File: src/rtl/cpu_run_ctrl_if.sv
// Board-side control bundle for the CPU run/step/halt sequencer.
// master: board/host side driving switches and buttons; slave: the sequencer.
interface cpu_run_ctrl_if;
    logic        sw_run;
    logic        btn_step;
    logic        btn_clr;
    logic [1:0]  speed;
    logic        halt_in;
    logic        scan_en;
    logic [9:0]  scan_base;
    logic        cpu_ce;
    logic        cpu_rst;
    logic [2:0]  state_o;
    logic [9:0]  ram_display_addr;
    logic [31:0] cycle_cnt;

    modport master (
        output sw_run, btn_step, btn_clr, speed, halt_in, scan_en, scan_base,
        input  cpu_ce, cpu_rst, state_o, ram_display_addr, cycle_cnt
    );

    modport slave (
        input  sw_run, btn_step, btn_clr, speed, halt_in, scan_en, scan_base,
        output cpu_ce, cpu_rst, state_o, ram_display_addr, cycle_cnt
    );
endinterface

File: src/rtl/cpu_run_ctrl.sv
// Run/step/halt sequencer for the board MIPS core: issues a one-cycle CPU
// clock enable at a selectable rate, holds CPU reset after reset/clear and
// scans the data-RAM display address.
// Optional feature macro: CPU_CYCLE_COUNT_EN (saturating cpu_ce pulse counter).
module cpu_run_ctrl #(
    parameter int unsigned RST_CYC  = 16,
    parameter int unsigned DIV_W    = 24,
    parameter int unsigned SCAN_LEN = 8,
    parameter int unsigned SCAN_DIV = 20
) (
    input  logic           clk,
    input  logic           rst_n,
    cpu_run_ctrl_if.slave  ctrl
);
    localparam int unsigned HOLD_W = $clog2(RST_CYC + 1);
    localparam int unsigned IDX_W  = (SCAN_LEN > 1) ? $clog2(SCAN_LEN) : 1;
    localparam int unsigned ADDR_W = 10;

    typedef enum logic [2:0] {
        ST_RST_HOLD = 3'd0,
        ST_IDLE     = 3'd1,
        ST_RUN      = 3'd2,
        ST_STEP     = 3'd3,
        ST_HALT     = 3'd4
    } state_e;

    state_e              state_q, state_d;
    logic [HOLD_W-1:0]   hold_q, hold_d;
    logic [DIV_W-1:0]    div_q, div_d, div_last;
    logic [1:0]          speed_q;
    logic                step_q;
    logic                step_rise;
    logic                cpu_ce_q, ce_d;
    logic                cpu_rst_q;
    logic [SCAN_DIV-1:0] scan_div_q, scan_div_d;
    logic [IDX_W-1:0]    scan_idx_q, scan_idx_d;
    logic [ADDR_W-1:0]   addr_q, addr_d;

    assign step_rise = ctrl.btn_step & ~step_q;

    // Terminal divider count (period - 1) for the selected speed.
    always_comb begin
        div_last = '1;
        case (ctrl.speed)
            2'd0:    div_last = '0;
            2'd1:    div_last = DIV_W'(8'hFF);
            2'd2:    div_last = DIV_W'(16'hFFFF);
            default: div_last = '1;
        endcase
    end

    // Next state, hold counter, divider and clock-enable decision.
    always_comb begin
        state_d = state_q;
        hold_d  = hold_q;
        div_d   = div_q;
        ce_d    = 1'b0;
        if (ctrl.btn_clr) begin
            state_d = ST_RST_HOLD;
            hold_d  = '0;
        end else begin
            case (state_q)
                ST_RST_HOLD: begin
                    if (hold_q == HOLD_W'(RST_CYC - 1)) begin
                        state_d = ST_IDLE;
                        hold_d  = '0;
                    end else begin
                        hold_d = hold_q + HOLD_W'(1);
                    end
                end
                ST_IDLE: begin
                    if (ctrl.halt_in) begin
                        state_d = ST_HALT;
                    end else if (ctrl.sw_run) begin
                        state_d = ST_RUN;
                        div_d   = '0;
                    end else if (step_rise) begin
                        state_d = ST_STEP;
                        ce_d    = 1'b1;
                    end
                end
                ST_RUN: begin
                    if (ctrl.halt_in) begin
                        state_d = ST_HALT;
                    end else if (!ctrl.sw_run) begin
                        state_d = ST_IDLE;
                    end else if (ctrl.speed != speed_q) begin
                        div_d = '0;
                    end else if (div_q == div_last) begin
                        div_d = '0;
                        ce_d  = 1'b1;
                    end else begin
                        div_d = div_q + DIV_W'(1);
                    end
                end
                ST_STEP: begin
                    state_d = ctrl.halt_in ? ST_HALT : ST_IDLE;
                end
                ST_HALT: begin
                    state_d = ST_HALT;
                end
                default: begin
                    state_d = ST_RST_HOLD;
                    hold_d  = '0;
                end
            endcase
        end
    end

    // Sequencer registers; cpu_rst follows the state being entered.
    always_ff @(posedge clk) begin
        if (!rst_n) begin
            state_q   <= ST_RST_HOLD;
            hold_q    <= '0;
            div_q     <= '0;
            speed_q   <= '0;
            step_q    <= 1'b0;
            cpu_ce_q  <= 1'b0;
            cpu_rst_q <= 1'b1;
        end else begin
            state_q   <= state_d;
            hold_q    <= hold_d;
            div_q     <= div_d;
            speed_q   <= ctrl.speed;
            step_q    <= ctrl.btn_step;
            cpu_ce_q  <= ce_d;
            cpu_rst_q <= (state_d == ST_RST_HOLD);
        end
    end

    // Display scanner: step period 2**SCAN_DIV, index wraps at SCAN_LEN.
    always_comb begin
        scan_div_d = scan_div_q;
        scan_idx_d = scan_idx_q;
        if (!ctrl.scan_en) begin
            scan_div_d = '0;
            scan_idx_d = '0;
        end else if (scan_div_q == '1) begin
            scan_div_d = '0;
            scan_idx_d = (scan_idx_q == IDX_W'(SCAN_LEN - 1)) ? '0 : scan_idx_q + IDX_W'(1);
        end else begin
            scan_div_d = scan_div_q + SCAN_DIV'(1);
        end
        addr_d = ctrl.scan_base + ADDR_W'(scan_idx_d);
    end

    // Scanner registers, independent of the sequencer state.
    always_ff @(posedge clk) begin
        if (!rst_n) begin
            scan_div_q <= '0;
            scan_idx_q <= '0;
            addr_q     <= ctrl.scan_base;
        end else begin
            scan_div_q <= scan_div_d;
            scan_idx_q <= scan_idx_d;
            addr_q     <= addr_d;
        end
    end

`ifdef CPU_CYCLE_COUNT_EN
    logic [31:0] cyc_q, cyc_d;

    // Saturating count of issued enables, cleared while CPU reset is held.
    always_comb begin
        cyc_d = cyc_q;
        if (state_d == ST_RST_HOLD) begin
            cyc_d = '0;
        end else if (ce_d && (cyc_q != '1)) begin
            cyc_d = cyc_q + 32'd1;
        end
    end

    // Cycle counter register.
    always_ff @(posedge clk) begin
        if (!rst_n) begin
            cyc_q <= '0;
        end else begin
            cyc_q <= cyc_d;
        end
    end

    assign ctrl.cycle_cnt = cyc_q;
`else
    assign ctrl.cycle_cnt = 32'd0;
`endif

    assign ctrl.cpu_ce           = cpu_ce_q;
    assign ctrl.cpu_rst          = cpu_rst_q;
    assign ctrl.state_o          = state_q;
    assign ctrl.ram_display_addr = addr_q;
endmodule

File: src/flat_wrapper.sv
// flat-port wrapper written by rule: the top's interface ports become plain ports
module cpu_run_ctrl_flat 
#(
    parameter int unsigned RST_CYC  = 16,
    parameter int unsigned DIV_W    = 24,
    parameter int unsigned SCAN_LEN = 8,
    parameter int unsigned SCAN_DIV = 20
)
  (clk, rst_n, ctrl_sw_run, ctrl_btn_step, ctrl_btn_clr, ctrl_speed, ctrl_halt_in, ctrl_scan_en, ctrl_scan_base, ctrl_cpu_ce, ctrl_cpu_rst, ctrl_state_o, ctrl_ram_display_addr, ctrl_cycle_cnt);
  cpu_run_ctrl_if ctrl_i ();
  input  logic clk;
  input  logic rst_n;
  input wire logic [$bits(ctrl_i.sw_run)-1:0] ctrl_sw_run;
  input wire logic [$bits(ctrl_i.btn_step)-1:0] ctrl_btn_step;
  input wire logic [$bits(ctrl_i.btn_clr)-1:0] ctrl_btn_clr;
  input wire logic [$bits(ctrl_i.speed)-1:0] ctrl_speed;
  input wire logic [$bits(ctrl_i.halt_in)-1:0] ctrl_halt_in;
  input wire logic [$bits(ctrl_i.scan_en)-1:0] ctrl_scan_en;
  input wire logic [$bits(ctrl_i.scan_base)-1:0] ctrl_scan_base;
  output wire logic [$bits(ctrl_i.cpu_ce)-1:0] ctrl_cpu_ce;
  output wire logic [$bits(ctrl_i.cpu_rst)-1:0] ctrl_cpu_rst;
  output wire logic [$bits(ctrl_i.state_o)-1:0] ctrl_state_o;
  output wire logic [$bits(ctrl_i.ram_display_addr)-1:0] ctrl_ram_display_addr;
  output wire logic [$bits(ctrl_i.cycle_cnt)-1:0] ctrl_cycle_cnt;
  assign ctrl_i.sw_run = ctrl_sw_run;
  assign ctrl_i.btn_step = ctrl_btn_step;
  assign ctrl_i.btn_clr = ctrl_btn_clr;
  assign ctrl_i.speed = ctrl_speed;
  assign ctrl_i.halt_in = ctrl_halt_in;
  assign ctrl_i.scan_en = ctrl_scan_en;
  assign ctrl_i.scan_base = ctrl_scan_base;
  assign ctrl_cpu_ce = ctrl_i.cpu_ce;
  assign ctrl_cpu_rst = ctrl_i.cpu_rst;
  assign ctrl_state_o = ctrl_i.state_o;
  assign ctrl_ram_display_addr = ctrl_i.ram_display_addr;
  assign ctrl_cycle_cnt = ctrl_i.cycle_cnt;
  cpu_run_ctrl #(.RST_CYC(RST_CYC), .DIV_W(DIV_W), .SCAN_LEN(SCAN_LEN), .SCAN_DIV(SCAN_DIV)) u_core (.clk(clk), .rst_n(rst_n), .ctrl(ctrl_i));
endmodule
File: config.mk
export PLATFORM = ihp-sg13g2
export DESIGN_NAME = cpu_run_ctrl_flat
export DESIGN_NICKNAME = d
export VERILOG_FILES = /design/src/rtl/cpu_run_ctrl_if.sv /design/src/rtl/cpu_run_ctrl.sv /design/src/flat_wrapper.sv
export SDC_FILE = /design/constraint.sdc
export NUM_CORES = 1
export LEC_CHECK = 0
export BUFFER_PORTS_ARGS = -buffer_cell sg13g2_buf_2
export CAP_MARGIN = 25
export CORE_ASPECT_RATIO = 1.25
export CORE_UTILIZATION = 30
export CTS_BUF_LIST = sg13g2_buf_4 sg13g2_buf_8
export DETAILED_ROUTE_END_ITERATION = 10
export SLEW_MARGIN = 20
export SYNTH_ARGS = -nofsm -noshare
export SYNTH_HDL_FRONTEND = slang
export SYNTH_SLANG_ARGS = --single-unit
File: constraint.sdc
create_clock -name clk -period 2.1 [get_ports clk]
set_clock_uncertainty 0.1 [all_clocks]
set_input_delay 0.105 -clock clk [delete_from_list [all_inputs] [get_ports clk]]
set_output_delay 0.105 -clock clk [all_outputs]
set_load 0.01 [all_outputs]
## Yosys cells after proc, flatten, opt, wreduce, memory -nomap -nowiden

Index checks and enable logic that the tools add are counted.

| cells by class | value |
|---|---|
| add/subtract/negate cells | 5 |
| muxes and demuxes | 31 |
| equality and inequality tests | 15 |
| reductions and logical operators | 8 |
| bitwise gates (word level) | 5 |

Operators with widths:

| kind | number |
|---|---|
| $mux 24 | 6 |
| $pmux 24 s3 | 1 |
| $pmux 24 s2 | 1 |
| $mux 3 | 11 |
| $add 24x1->24 const B | 1 |
| $eq 24x24->1 | 1 |
| $add 20x1->20 const B | 1 |
| $eq 20x20->1 const B | 1 |
| $pmux 3 s5 | 1 |
| $add 10x3->10 | 1 |
| $mux 10 | 1 |
| $pmux 5 s2 | 1 |
| $ne 2x2->1 const B | 4 |
| $mux 1 | 7 |
| $eq 3x2->1 const B | 2 |
| $eq 3x3->1 const B | 2 |
| $logic_not 3->1 | 2 |
| $reduce_and 6->1 | 1 |
| $add 5x1->5 const B | 1 |
| $eq 5x4->1 const B | 1 |
| $mux 5 | 1 |
| $not 1->1 | 4 |
| $reduce_or 4->1 | 1 |
| $add 3x1->3 const B | 1 |
| other kinds (10) | 10 |

| storage, ports and cells | value |
|---|---|
| register bits | 70 |

## Longest topological paths before layout

Gate-level depths: netlist of run 1.

| depth | value |
|---|---|
| word-level depth | 8 |
| gate-level depth with buffers | 8 |
| mapped depth without buffers | 7 |

## Least setup slack after synthesis of run 1

No wires, ideal clock.

| path | value |
|---|---|
| path kind | reg2reg |
| start point | register u_core.scan_div_q[0] |
| end point | register u_core.addr_q[9], in the netlist u_core.ctrl.ram_display_addr[9] |
| arrival | 1463 ps |
| required time | 1877 ps |
| clock period less this slack | 1685 ps |
| path buffers | 0 |
| cell stages (with the launch flop) | 8 |
| setup slack | 415 ps |
| setup time | 123 ps |
| path through | dfrbpq_1 -> nand4_1 -> nor4_2 -> nand3_1 -> a221oi_1 -> o21ai_1 -> nor3_1 -> xor2_1 |

| on the way | value |
|---|---|
| longest elaborated chain between the ends | 5 |

Ends and longest elaborated chain:

| item | RTL line | text |
|---|---|---|
| from (decl) | cpu_run_ctrl.sv:35 | `logic [SCAN_DIV-1:0] scan_div_q, scan_div_d;` |
| from (signal assigned) | cpu_run_ctrl.sv:154 | `scan_div_q <= scan_div_d;` |
| $eq 20x20->1 | cpu_run_ctrl.sv:138 | `end else if (scan_div_q == '1) begin` |
| $mux 3 | cpu_run_ctrl.sv:138 |  |
| $mux 3 | cpu_run_ctrl.sv:135 | `if (!ctrl.scan_en) begin` |
| $add 10x3->10 | cpu_run_ctrl.sv:144 | `addr_d = ctrl.scan_base + ADDR_W'(scan_idx_d);` |
| $mux 10 | cpu_run_ctrl.sv:149 | `if (!rst_n) begin` |
| to (signal assigned) | cpu_run_ctrl.sv:152 | `addr_q <= ctrl.scan_base;` |
| to (signal assigned) | cpu_run_ctrl.sv:156 | `addr_q <= addr_d;` |
| to (decl) | cpu_run_ctrl.sv:37 | `logic [ADDR_W-1:0] addr_q, addr_d;` |

Every way passes these cells.
A chain may end at the register's enable or synchronous reset.

## Worst setup path after layout of run 1

| path | value |
|---|---|
| start point | register u_core.scan_div_q[0] |
| end point | register u_core.addr_q[6], in the netlist u_core.ctrl.ram_display_addr[6] |

Same word-level chain as after synthesis.

==> impl_metrics.csv, run 1 <==
group,metric,value,unit
power_and_ir_drop,p_leak,862,nW
logic_synthesis,synth_most_common_cell,"nor2_1",
timing,holdWs,41.8,ps
critical_path,reg2reg_to,"u_core.ctrl.ram_display_addr[6]",
timing,timing.final.ws_setup,139,ps
critical_path,crit_start,"u_core.scan_div_q[0]",
route,drc,0,
power_and_ir_drop,p_per_area,354,mW/mm2
clock_tree,clockRootBuffer,"buf_8",
critical_path,crit_arrival,1970,ps
logic_synthesis,yosysTopAreaCellShare,0.516,
floorplanning,rows,43,
power_and_ir_drop,ir_drop,3390,uV
route,vias,2775,
placement,dp.cells,513,
cells_and_area,instances_no_fill,560,
grt,gr-usage-all-layers,0.0467,
timing,finalCritPeriodShare,0.934,
logic_synthesis,synthCells,409,
logic_synthesis,yosys_warnings,1,
route,vias_per_cell,4.96,
floorplanning,core_area,0.0215,mm2
floorplanning,die_y,201,um
clock_tree,worstSkewPairLatency,230,ps
logic_synthesis,ys.flop_type,"dfrbpq_1",
floorplanning,die_area,0.0339,mm2
route,wl_per_cell,19.5,um
grt,grt_max_degree,17,
floorplanning,floorplan.initialDensity,0.309,
critical_path,critical_path_buf_inv_count,2,
logic_synthesis,ys_seq_area_frac,0.516,
timing,fin_tns_setup,0,ps
timing,fmax,510,MHz
logic_synthesis,synth_top_area_cell,"dfrbpq_1",
grt,grt-ovfl-total,0,
cells_and_area,syn_to_final_growth,23.6,%
floorplanning,taps,0,
timing,finalCriticalPeriod,1960,ps
logic_synthesis,synth_cell_types,28,
outcome,violations,"fanout limit",
placement,gp_congestion,0.538,
timing,finalSetupViolCount,0,
route,antenna_left,0,
clock_tree,htree_levels,4,
run,maxCapViolCount,0,
timing,slew_headroom,0.865,
grt,antenna_found_initial,0,
route,first_iter_violations,157,
cells_and_area,drive_gt1_frac,0.0946,
clock_tree,cts_tree,"built",
logic_synthesis,syn_area,0.00664,mm2
cells_and_area,fillerInstances,1381,
min_path,hold_start,"ctrl_scan_base[0]",
timing,drv_fanout,1,
logic_synthesis,synth.area.top_cells,"dfrbpq_1 52%, nor2_1 7.9%, xor2_1 6.8%",
logic_synthesis,synth_top_cells_by_count,"72 x nor2_1, 70 x dfrbpq_1, 39 x buf_1",
clock_tree,cts_buffers,17,
critical_path,worstPathMaxFanout,6,
critical_path,endpoint,"u_core.ctrl.ram_display_addr[6]",
clock_tree,clockBufferDepth,2,
timing,drv_slew,0,
timing,tightestPinTransition,339,ps
critical_path,path_cells,"nand4_1 > nor4_2 > nand3_1 > a221oi_1 > o21ai_1 > buf_4 > nor2_1 > xor2_1 > dlygate4sd3_1",
timing,rsz0062_at_grt,"no",
cells_and_area,n_antenna_cell,0,
critical_path,cp_slowest_cell,"dlygate4sd3_1",
min_path,hold_class,"input pin to flop",
critical_path,cp_slowest_stage_delay,360,ps
route,wirelength,10900,um
clock_tree,post_cts_resized,0,
critical_path,critPathTopFamily,"simple AND/OR/NAND/NOR gates",
placement,numPortBuffers,33,
clock_tree,clk_pin_slew,30,ps
critical_path,r2r_start,"u_core.scan_div_q[0]",
critical_path,rr_worst_depth,9,
grt,grt_first_pass_wirelength,17800,um
floorplanning,num_io_pins,66,
critical_path,worst_ep_required_time,2110,ps
logic_synthesis,syn_avg_cell_area,16.2,um2
cells_and_area,final_nets,571,
grt,grt_pass1_vias,2894,
floorplanning,dieWidth,168,um
critical_path,cp-start-kind,"flop",
critical_path,endpoint_kind,"flop",
critical_path,cp.depth,9,
clock_tree,numClockSinks,70,
outcome,status,"finished with violations",
critical_path,reg2reg_slack,140,ps
route,drt-pass1-iter-count,4,
logic_synthesis,ys_ff_latch,70,
placement,dp_slack,336,ps
timing,hold_viol_final,0,
critical_path,criticalPathCategory,"flop to flop",
placement,place_hpwl,8260,um
## worst register-to-register path, stage delays in order, from the launching register on
cell           delay (ps)
dfrbpq_1              230
nand4_1               190
nor4_2                200
nand3_1               180
a221oi_1              200
o21ai_1               110
buf_4                 100
nor2_1                 80
xor2_1                100
dlygate4sd3_1         360
## cells by family after synthesis
family / count (synthesis) / share of synthesized area
AOI/OAI and AO/OA: 29 / 0.0437
xor gates and xnor gates: 59 / 0.129
buffers and inverters: 59 / 0.0606
DFF: 70 / 0.516
other: 2 / 0.00218
and+or+nand+nor: 190 / 0.249
## through the flow
stage	area, um2	utilization	total power, mW
floorplan	7370	-	1.90
global placement	7450	0.346	1.92
detailed placement	7450	0.346	1.92
CTS	8190	0.380	2.94
global route	8220	0.382	3.02
finish	8220	0.382	2.91
## state kept, by name (all words and copies together) (netlist names)
register	cells
u_core.step_q	1
u_core.div_q	24
u_core.scan_idx_q	3
u_core.ctrl.ram_display_addr	10
u_core.ctrl.cpu_ce	1
u_core.speed_q	2
u_core.ctrl.state_o	3
u_core.scan_div_q	20
u_core.hold_q	5
u_core.ctrl.cpu_rst	1
## how the worst min path moves through the flow
stage | cells after the start | slack [ps] | end
detailed placement | 2 | 160 | u_core.ctrl.ram_display_addr[9]
floorplan | 1 | 80 | u_core.ctrl.state_o[1]
global placement | 2 | 160 | u_core.ctrl.ram_display_addr[9]
finish | 3 | 40 | u_core.ctrl.ram_display_addr[0]
global route | 3 | 40 | u_core.ctrl.state_o[1]
CTS | 3 | 40 | u_core.scan_idx_q[2]
## report_power, final
group          switching [mW]  total (mW)  internal [mW]
clock network           0.378       0.981          0.602
registers             0.00517        1.82           1.81
logic                  0.0675       0.112         0.0443
total                   0.451        2.91           2.46
## layer usage
| metal | track usage | wire length [um] | vias up |
|---|---|---|---|
| Metal4 | 0 | 178 | 0 |
| Metal5 | 0 | 0 | - |
| Metal1 | - | - | 1585 |
| Metal2 | 0.127 | 6290 | 1151 |
| Metal3 | 0.0678 | 4450 | 39 |
## cell usage in the layout (no fill, tap or decap)
cell and n:
a22oi_1 5, a21o_1 2, nand4_1 18, dfrbpq_1 70, nor4_1 10, nor2_1 72, dlygate4sd3_1 17, or2_1 4
nand2_1 26, tiehi 70, a221oi_1 2, and3_1 2, tielo 32, and2_1 5, or4_1 1, inv_1 27
nand3_1 22, buf_8 17, buf_4 1, nand2b_1 5, xnor2_1 28, nor3_1 12, buf_1 15, nor2b_1 6
xor2_1 31, and4_1 5, a21oi_1 7, o21ai_1 13, nor4_2 1, or2_2 1, buf_2 33
## area by class of cell
type / count / area (um2) / area share
clock buffer: 17 / 401 / 0.0488
clock inverter: 10 / 54.4 / 0.00663
inverter: 17 / 92.5 / 0.0113
multi-input combinational: 278 / 2800 / 0.341
sequential: 70 / 3430 / 0.417
tie: 102 / 740 / 0.0901
timing repair buffer: 66 / 700 / 0.0852
## repair_timing
item | 4_1_cts | 5_1_grt
setup endpoints to repair | 0 | 1
hold endpoints to repair | 13 | 0
setup buffers | 0 | 3
hold buffers | 17 | 0
Power figures use the tool's default switching activity.
==> run 2, diff against run 1 <==
- ABC_AREA: default -> 1
==> impl_metrics.csv, run 2 <==
group,metric,value,unit
clock_tree,clk_pin_slew,30,ps
critical_path,rr_worst_depth,19,
cells_and_area,mostFrequentLayoutCells,"73 x nor2_1, 70 x tiehi, 66 x dfrbpq_1",
timing,holdWs,36.9,ps
timing,tightestPinTransition,261,ps
clock_tree,clockRootBuffer,"buf_8",
cells_and_area,fillerInstances,1364,
clock_tree,cts_tree,"built",
power_and_ir_drop,p_per_area,346,mW/mm2
power_and_ir_drop,power,2.93,mW
floorplanning,die_area,0.0331,mm2
logic_synthesis,synth_top_area_cell,"dfrbpq_1",
logic_synthesis,ys_ff_latch,70,
floorplanning,num_io_pins,66,
cells_and_area,layout_commonest_cell,"nor2_1",
critical_path,criticalPathCategory,"flop to flop",
cells_and_area,instances_no_fill,636,
route,wl_per_cell,18.0,um
cells_and_area,drive_gt1_frac,0.142,
outcome,violations,"fanout limit, setup timing",
route,vias_per_cell,4.87,
logic_synthesis,synth.area.top_cells,"dfrbpq_1 53%, nor2_1 8.4%, nor3_1 6.9%",
clock_tree,clockBufferDepth,2,
cells_and_area,largest_register_ff_count,24,
cells_and_area,regArea,0.00344,mm2
timing,rsz0062_at_grt,"yes",
critical_path,worst_ep_required_time,2110,ps
outcome,status,"finished with violations",
floorplanning,rows,43,
placement,numPortBuffers,33,
logic_synthesis,ys.flop_type,"dfrbpq_1",
grt,gr-usage-all-layers,0.0492,
logic_synthesis,yosysTopAreaCellShare,0.531,
route,drt-pass1-iter-count,4,
cells_and_area,final_cell_area,0.00848,mm2
logic_synthesis,syn_area,0.00646,mm2
clock_tree,worstSkewPairLatency,230,ps
floorplanning,dieWidth,166,um
critical_path,cp-start-kind,"flop",
route,vias,3095,
cells_and_area,multi_input_area,0.00250,mm2
logic_synthesis,syn_avg_cell_area,14.9,um2
critical_path,worstPathMaxFanout,5,
route,wirelength,11500,um
grt,antenna_found_initial,0,
placement,dp.cells,577,
timing,fmax,436,MHz
clock_tree,cts_buffers,17,
critical_path,crit_arrival,2300,ps
run,maxCapViolCount,0,
placement,place_hpwl,8790,um
cells_and_area,syn_to_final_growth,31.3,%
floorplanning,taps,0,
placement,dp_slack,-211,ps
timing,hold_viol_final,0,
timing,drv_slew,0,
floorplanning,core_area,0.0212,mm2
placement,place_area,0.00759,mm2
timing,fin_tns_setup,-847,ps
route,drc,0,
power_and_ir_drop,ir_drop,4260,uV
min_path,hold_depth,3,
logic_synthesis,synth_most_common_cell,"nor2_1",
cells_and_area,n_antenna_cell,0,
floorplanning,floorplan.initialDensity,0.304,
timing,timing.final.ws_setup,-193,ps
placement,gp_congestion,0.526,
route,antenna_left,0,
timing,finalCritPeriodShare,1.09,
grt,grt_max_degree,17,
floorplanning,die_y,199,um
cells_and_area,final_nets,642,
cells_and_area,top_register,"u_core.div_q",
logic_synthesis,ys_seq_area_frac,0.531,
timing,finalSetupViolCount,8,
min_path,hold_class,"input pin to flop",
critical_path,endpoint_kind,"flop",
cells_and_area,utilization,0.400,
logic_synthesis,synth_cell_types,30,
clock_tree,numClockSinks,70,
logic_synthesis,synthCells,433,
grt,grt_first_pass_wirelength,18400,um
clock_tree,htree_levels,4,
logic_synthesis,synth_top_cells_by_count,"75 x nor2_1, 70 x dfrbpq_1, 54 x inv_1",
timing,drv_fanout,1,
grt,grt_pass1_vias,3132,
logic_synthesis,yosys_warnings,1,
timing,finalCriticalPeriod,2290,ps
timing,slew_headroom,0.896,
route,first_iter_violations,167,
grt,grt-ovfl-total,0,
power_and_ir_drop,p_leak,827,nW
## run 2: worst max-delay path: stages, from the launching register on
cell	delay, ps
dfrbpq_1	180
nand3_1	110
nor2_2	90
nand4_1	140
nor3_2	110
nand4_1	160
nor3_2	170
nand2_2	90
nand2_2	40
nand3_1	160
nor2_2	120
a21oi_2	50
nor2_2	60
nor2b_2	40
nor3_2	90
nand3_1	110
buf_4	110
nor3_2	110
nand3_1	90
nand2_1	50
## run 2: cells by family (layout without fill, tap and decap cells)
kind of cell / Yosys count / in the layout / synth area share
and+or+nand+nor: 228 / 228 / 0.303
buffers and inverters: 93 / 196 / 0.0919
DFF: 70 / 70 / 0.531
AOI/OAI and AO/OA: 28 / 28 / 0.0444
xor gates and xnor gates: 12 / 12 / 0.0270
other: 2 / 102 / 0.00225
## run 2: cell type report
cell class | count | area share
flip-flops and latches | 70 | 0.405
multi-input cells | 268 | 0.295
repair buffers | 109 | 0.119
tie cells | 102 | 0.0873
clock buffers | 17 | 0.0473
inverters | 55 | 0.0364
clock inverters | 15 | 0.00963
## run 2: path summary, 6_finish.rpt
path,start,endpoint,slack [ps]
worst max-delay path,u_core.scan_div_q[1],u_core.ctrl.ram_display_addr[9],-190
worst min-delay path,rst_n,u_core.scan_idx_q[2],40
worst max register to register,u_core.scan_div_q[1],u_core.ctrl.ram_display_addr[9],-190
worst min register to register,u_core.hold_q[4],u_core.hold_q[4],190
## run 2: per-layer routing
layer | wire, um | GRT usage | vias to the layer above
Metal5 | 20 | 0 | -
Metal1 | - | - | 1722
Metal4 | 202 | 0.000280 | 2
Metal2 | 6740 | 0.136 | 1318
Metal3 | 4490 | 0.0692 | 53
## run 2: repair_timing
action / 4_1_cts / 5_1_grt
setup buffers: 9 / 4
gates cloned: 0 / 0
hold endpoints to repair: 14 / 0
resized for setup: 7 / 7
pin swaps: 7 / 3
hold buffers: 16 / 0
endpoints found under the setup margin: 7 / 12
## run 2: power breakdown
group	internal, mW	switching (mW)
logic	0.0453	0.0726
registers	1.81	0.00381
clock network	0.610	0.387
==> run 3, diff against run 2 <==
- CORE_ASPECT_RATIO: 1.25 -> 1.5
==> impl_metrics.csv, run 3 (same netlist as run 2, synthesis figures left out) <==
group,metric,value,unit
min_path,hold_class,"input pin to flop",
cells_and_area,mostFrequentLayoutCells,"89 x buf_1, 70 x tiehi, 69 x nor2_1",
timing,finalCriticalPeriod,2520,ps
route,wirelength,12500,um
cells_and_area,layout_commonest_cell,"buf_1",
cells_and_area,final_nets,674,
outcome,status,"finished with violations",
floorplanning,num_io_pins,66,
power_and_ir_drop,p_leak,815,nW
grt,grt-ovfl-total,0,
outcome,violations,"fanout limit, setup timing",
power_and_ir_drop,ir_drop,4010,uV
timing,holdWs,6.94,ps
route,vias_per_cell,4.92,
route,wl_per_cell,18.7,um
grt,grt_first_pass_wirelength,19900,um
floorplanning,die_area,0.0332,mm2
timing,finalCritPeriodShare,1.20,
timing,fmax,396,MHz
timing,tightestPinTransition,297,ps
run,maxCapViolCount,0,
placement,dp_slack,-189,ps
grt,antenna_found_initial,0,
placement,place_area,0.00761,mm2
placement,numPortBuffers,33,
floorplanning,floorplan.initialDensity,0.304,
floorplanning,core_area,0.0212,mm2
cells_and_area,n_antenna_cell,0,
clock_tree,cts_buffers,17,
power_and_ir_drop,p_per_area,336,mW/mm2
timing,rsz0062_at_grt,"yes",
cells_and_area,syn_to_final_growth,35.0,%
timing,drv_slew,0,
critical_path,worstPathMaxFanout,6,
timing,hold_viol_final,0,
placement,gp_congestion,0.541,
cells_and_area,largest_register_ff_count,24,
route,wl_metal2,7200,um
grt,grt_pass1_vias,3186,
route,vias,3288,
clock_tree,worstSkewPairLatency,230,ps
timing,timing.final.ws_setup,-424,ps
critical_path,crit_arrival,2530,ps
floorplanning,taps,0,
grt,gr-usage-all-layers,0.0534,
route,first_iter_violations,162,
route,wl_metal4,208,um
route,drc,0,
route,drt-pass1-iter-count,4,
timing,finalSetupViolCount,11,
cells_and_area,utilization,0.411,
cells_and_area,drive_gt1_frac,0.145,
clock_tree,clockBufferDepth,2,
critical_path,worst_ep_required_time,2110,ps
floorplanning,die_y,215,um
clock_tree,cts_tree,"built",
clock_tree,clk_pin_slew,30,ps
route,antenna_left,0,
floorplanning,rows,47,
cells_and_area,top_register,"u_core.div_q",
clock_tree,clockRootBuffer,"buf_8",
placement,place_hpwl,9350,um
critical_path,criticalPathCategory,"flop to flop",
timing,drv_fanout,1,
floorplanning,dieWidth,155,um
power_and_ir_drop,power,2.93,mW
route,dr_wl_metal3,5080,um
grt,grt_max_degree,17,
clock_tree,htree_levels,4,
critical_path,cp-start-kind,"flop",
clock_tree,numClockSinks,70,
timing,slew_headroom,0.882,
critical_path,endpoint_kind,"flop",
cells_and_area,final_cell_area,0.00872,mm2
route,highest_layer,"Metal4",
run 3: changes by cell type in the layout (fill, tap and decap cells not counted):
cell	before	now
a21oi_1	10	12
buf_2	35	37
buf_8	17	18
nor3_2	11	12
nor2b_2	2	3
buf_1	57	89
nor3_1	43	42
nor2b_1	14	13
dlygate4sd3_1	16	13
nor2_1	73	69
a21oi_2	3	1
nor2_2	5	9
run 3: final timing paths:
kind,from,to,slack (ps),cells after the start
setup / recovery,u_core.scan_div_q[4],u_core.ctrl.ram_display_addr[9],-420,19
hold reg to reg,u_core.hold_q[4],u_core.hold_q[4],170,2
hold / removal,ctrl_speed[1],u_core.speed_q[1],7,3
setup reg to reg,u_core.scan_div_q[4],u_core.ctrl.ram_display_addr[9],-420,19
run 3: per-layer routing:
metal   up-vias  track usage
Metal1     1796            -
Metal2     1440        0.144
Metal3       52       0.0769
Metal4        0            0
Metal5        -            0
run 3: worst max-delay path, cell delays in order (launching register included):
cell,delay (ps)
dfrbpq_1,180
nand3_1,120
nor2_2,90
nand4_1,160
nor3_2,140
nand4_1,180
nor3_2,200
nand3_1,170
nand2_1,80
nand3_1,130
nand2_1,80
nand2_2,70
nor2_2,60
nor2b_2,40
nor3_2,100
nand3_1,120
buf_4,100
nor3_2,130
nand3_1,110
nand2_1,40
run 3: through the flow:
stage | std cells | TNS, ps
6_report | 668 | -2790
2_1_floorplan | 533 | -920
5_1_grt | 668 | -5040
3_5_place_dp | 579 | -869
4_1_cts | 671 | -907
3_3_place_gp | 579 | -389
run 3: what timing repair did:
item / 4_1_cts / 5_1_grt
endpoints found under the hold margin: 12 / 0
pin swaps: 9 / 28
cloned: 0 / 0
setup endpoints to repair: 8 / 18
hold buffers: 13 / 0
setup buffers: 48 / 16
gates resized for setup: 5 / 16
run 3: cell type report:
type | count | area (um2)
Clock buffer | 17 | 401
Clock inverter | 15 | 81.6
Fill cell | 1344 | 12500
Inverter | 55 | 308
Multi-Input combinational cell | 268 | 2520
Sequential cell | 70 | 3440
Tie cell | 102 | 740
Timing Repair Buffer | 141 | 1230
run 3: power by group:
part	switching [mW]	internal (mW)	total, mW
logic	0.0733	0.0422	0.116
registers	0.00411	1.81	1.82
clock network	0.386	0.610	0.996
total	0.463	2.46	2.93
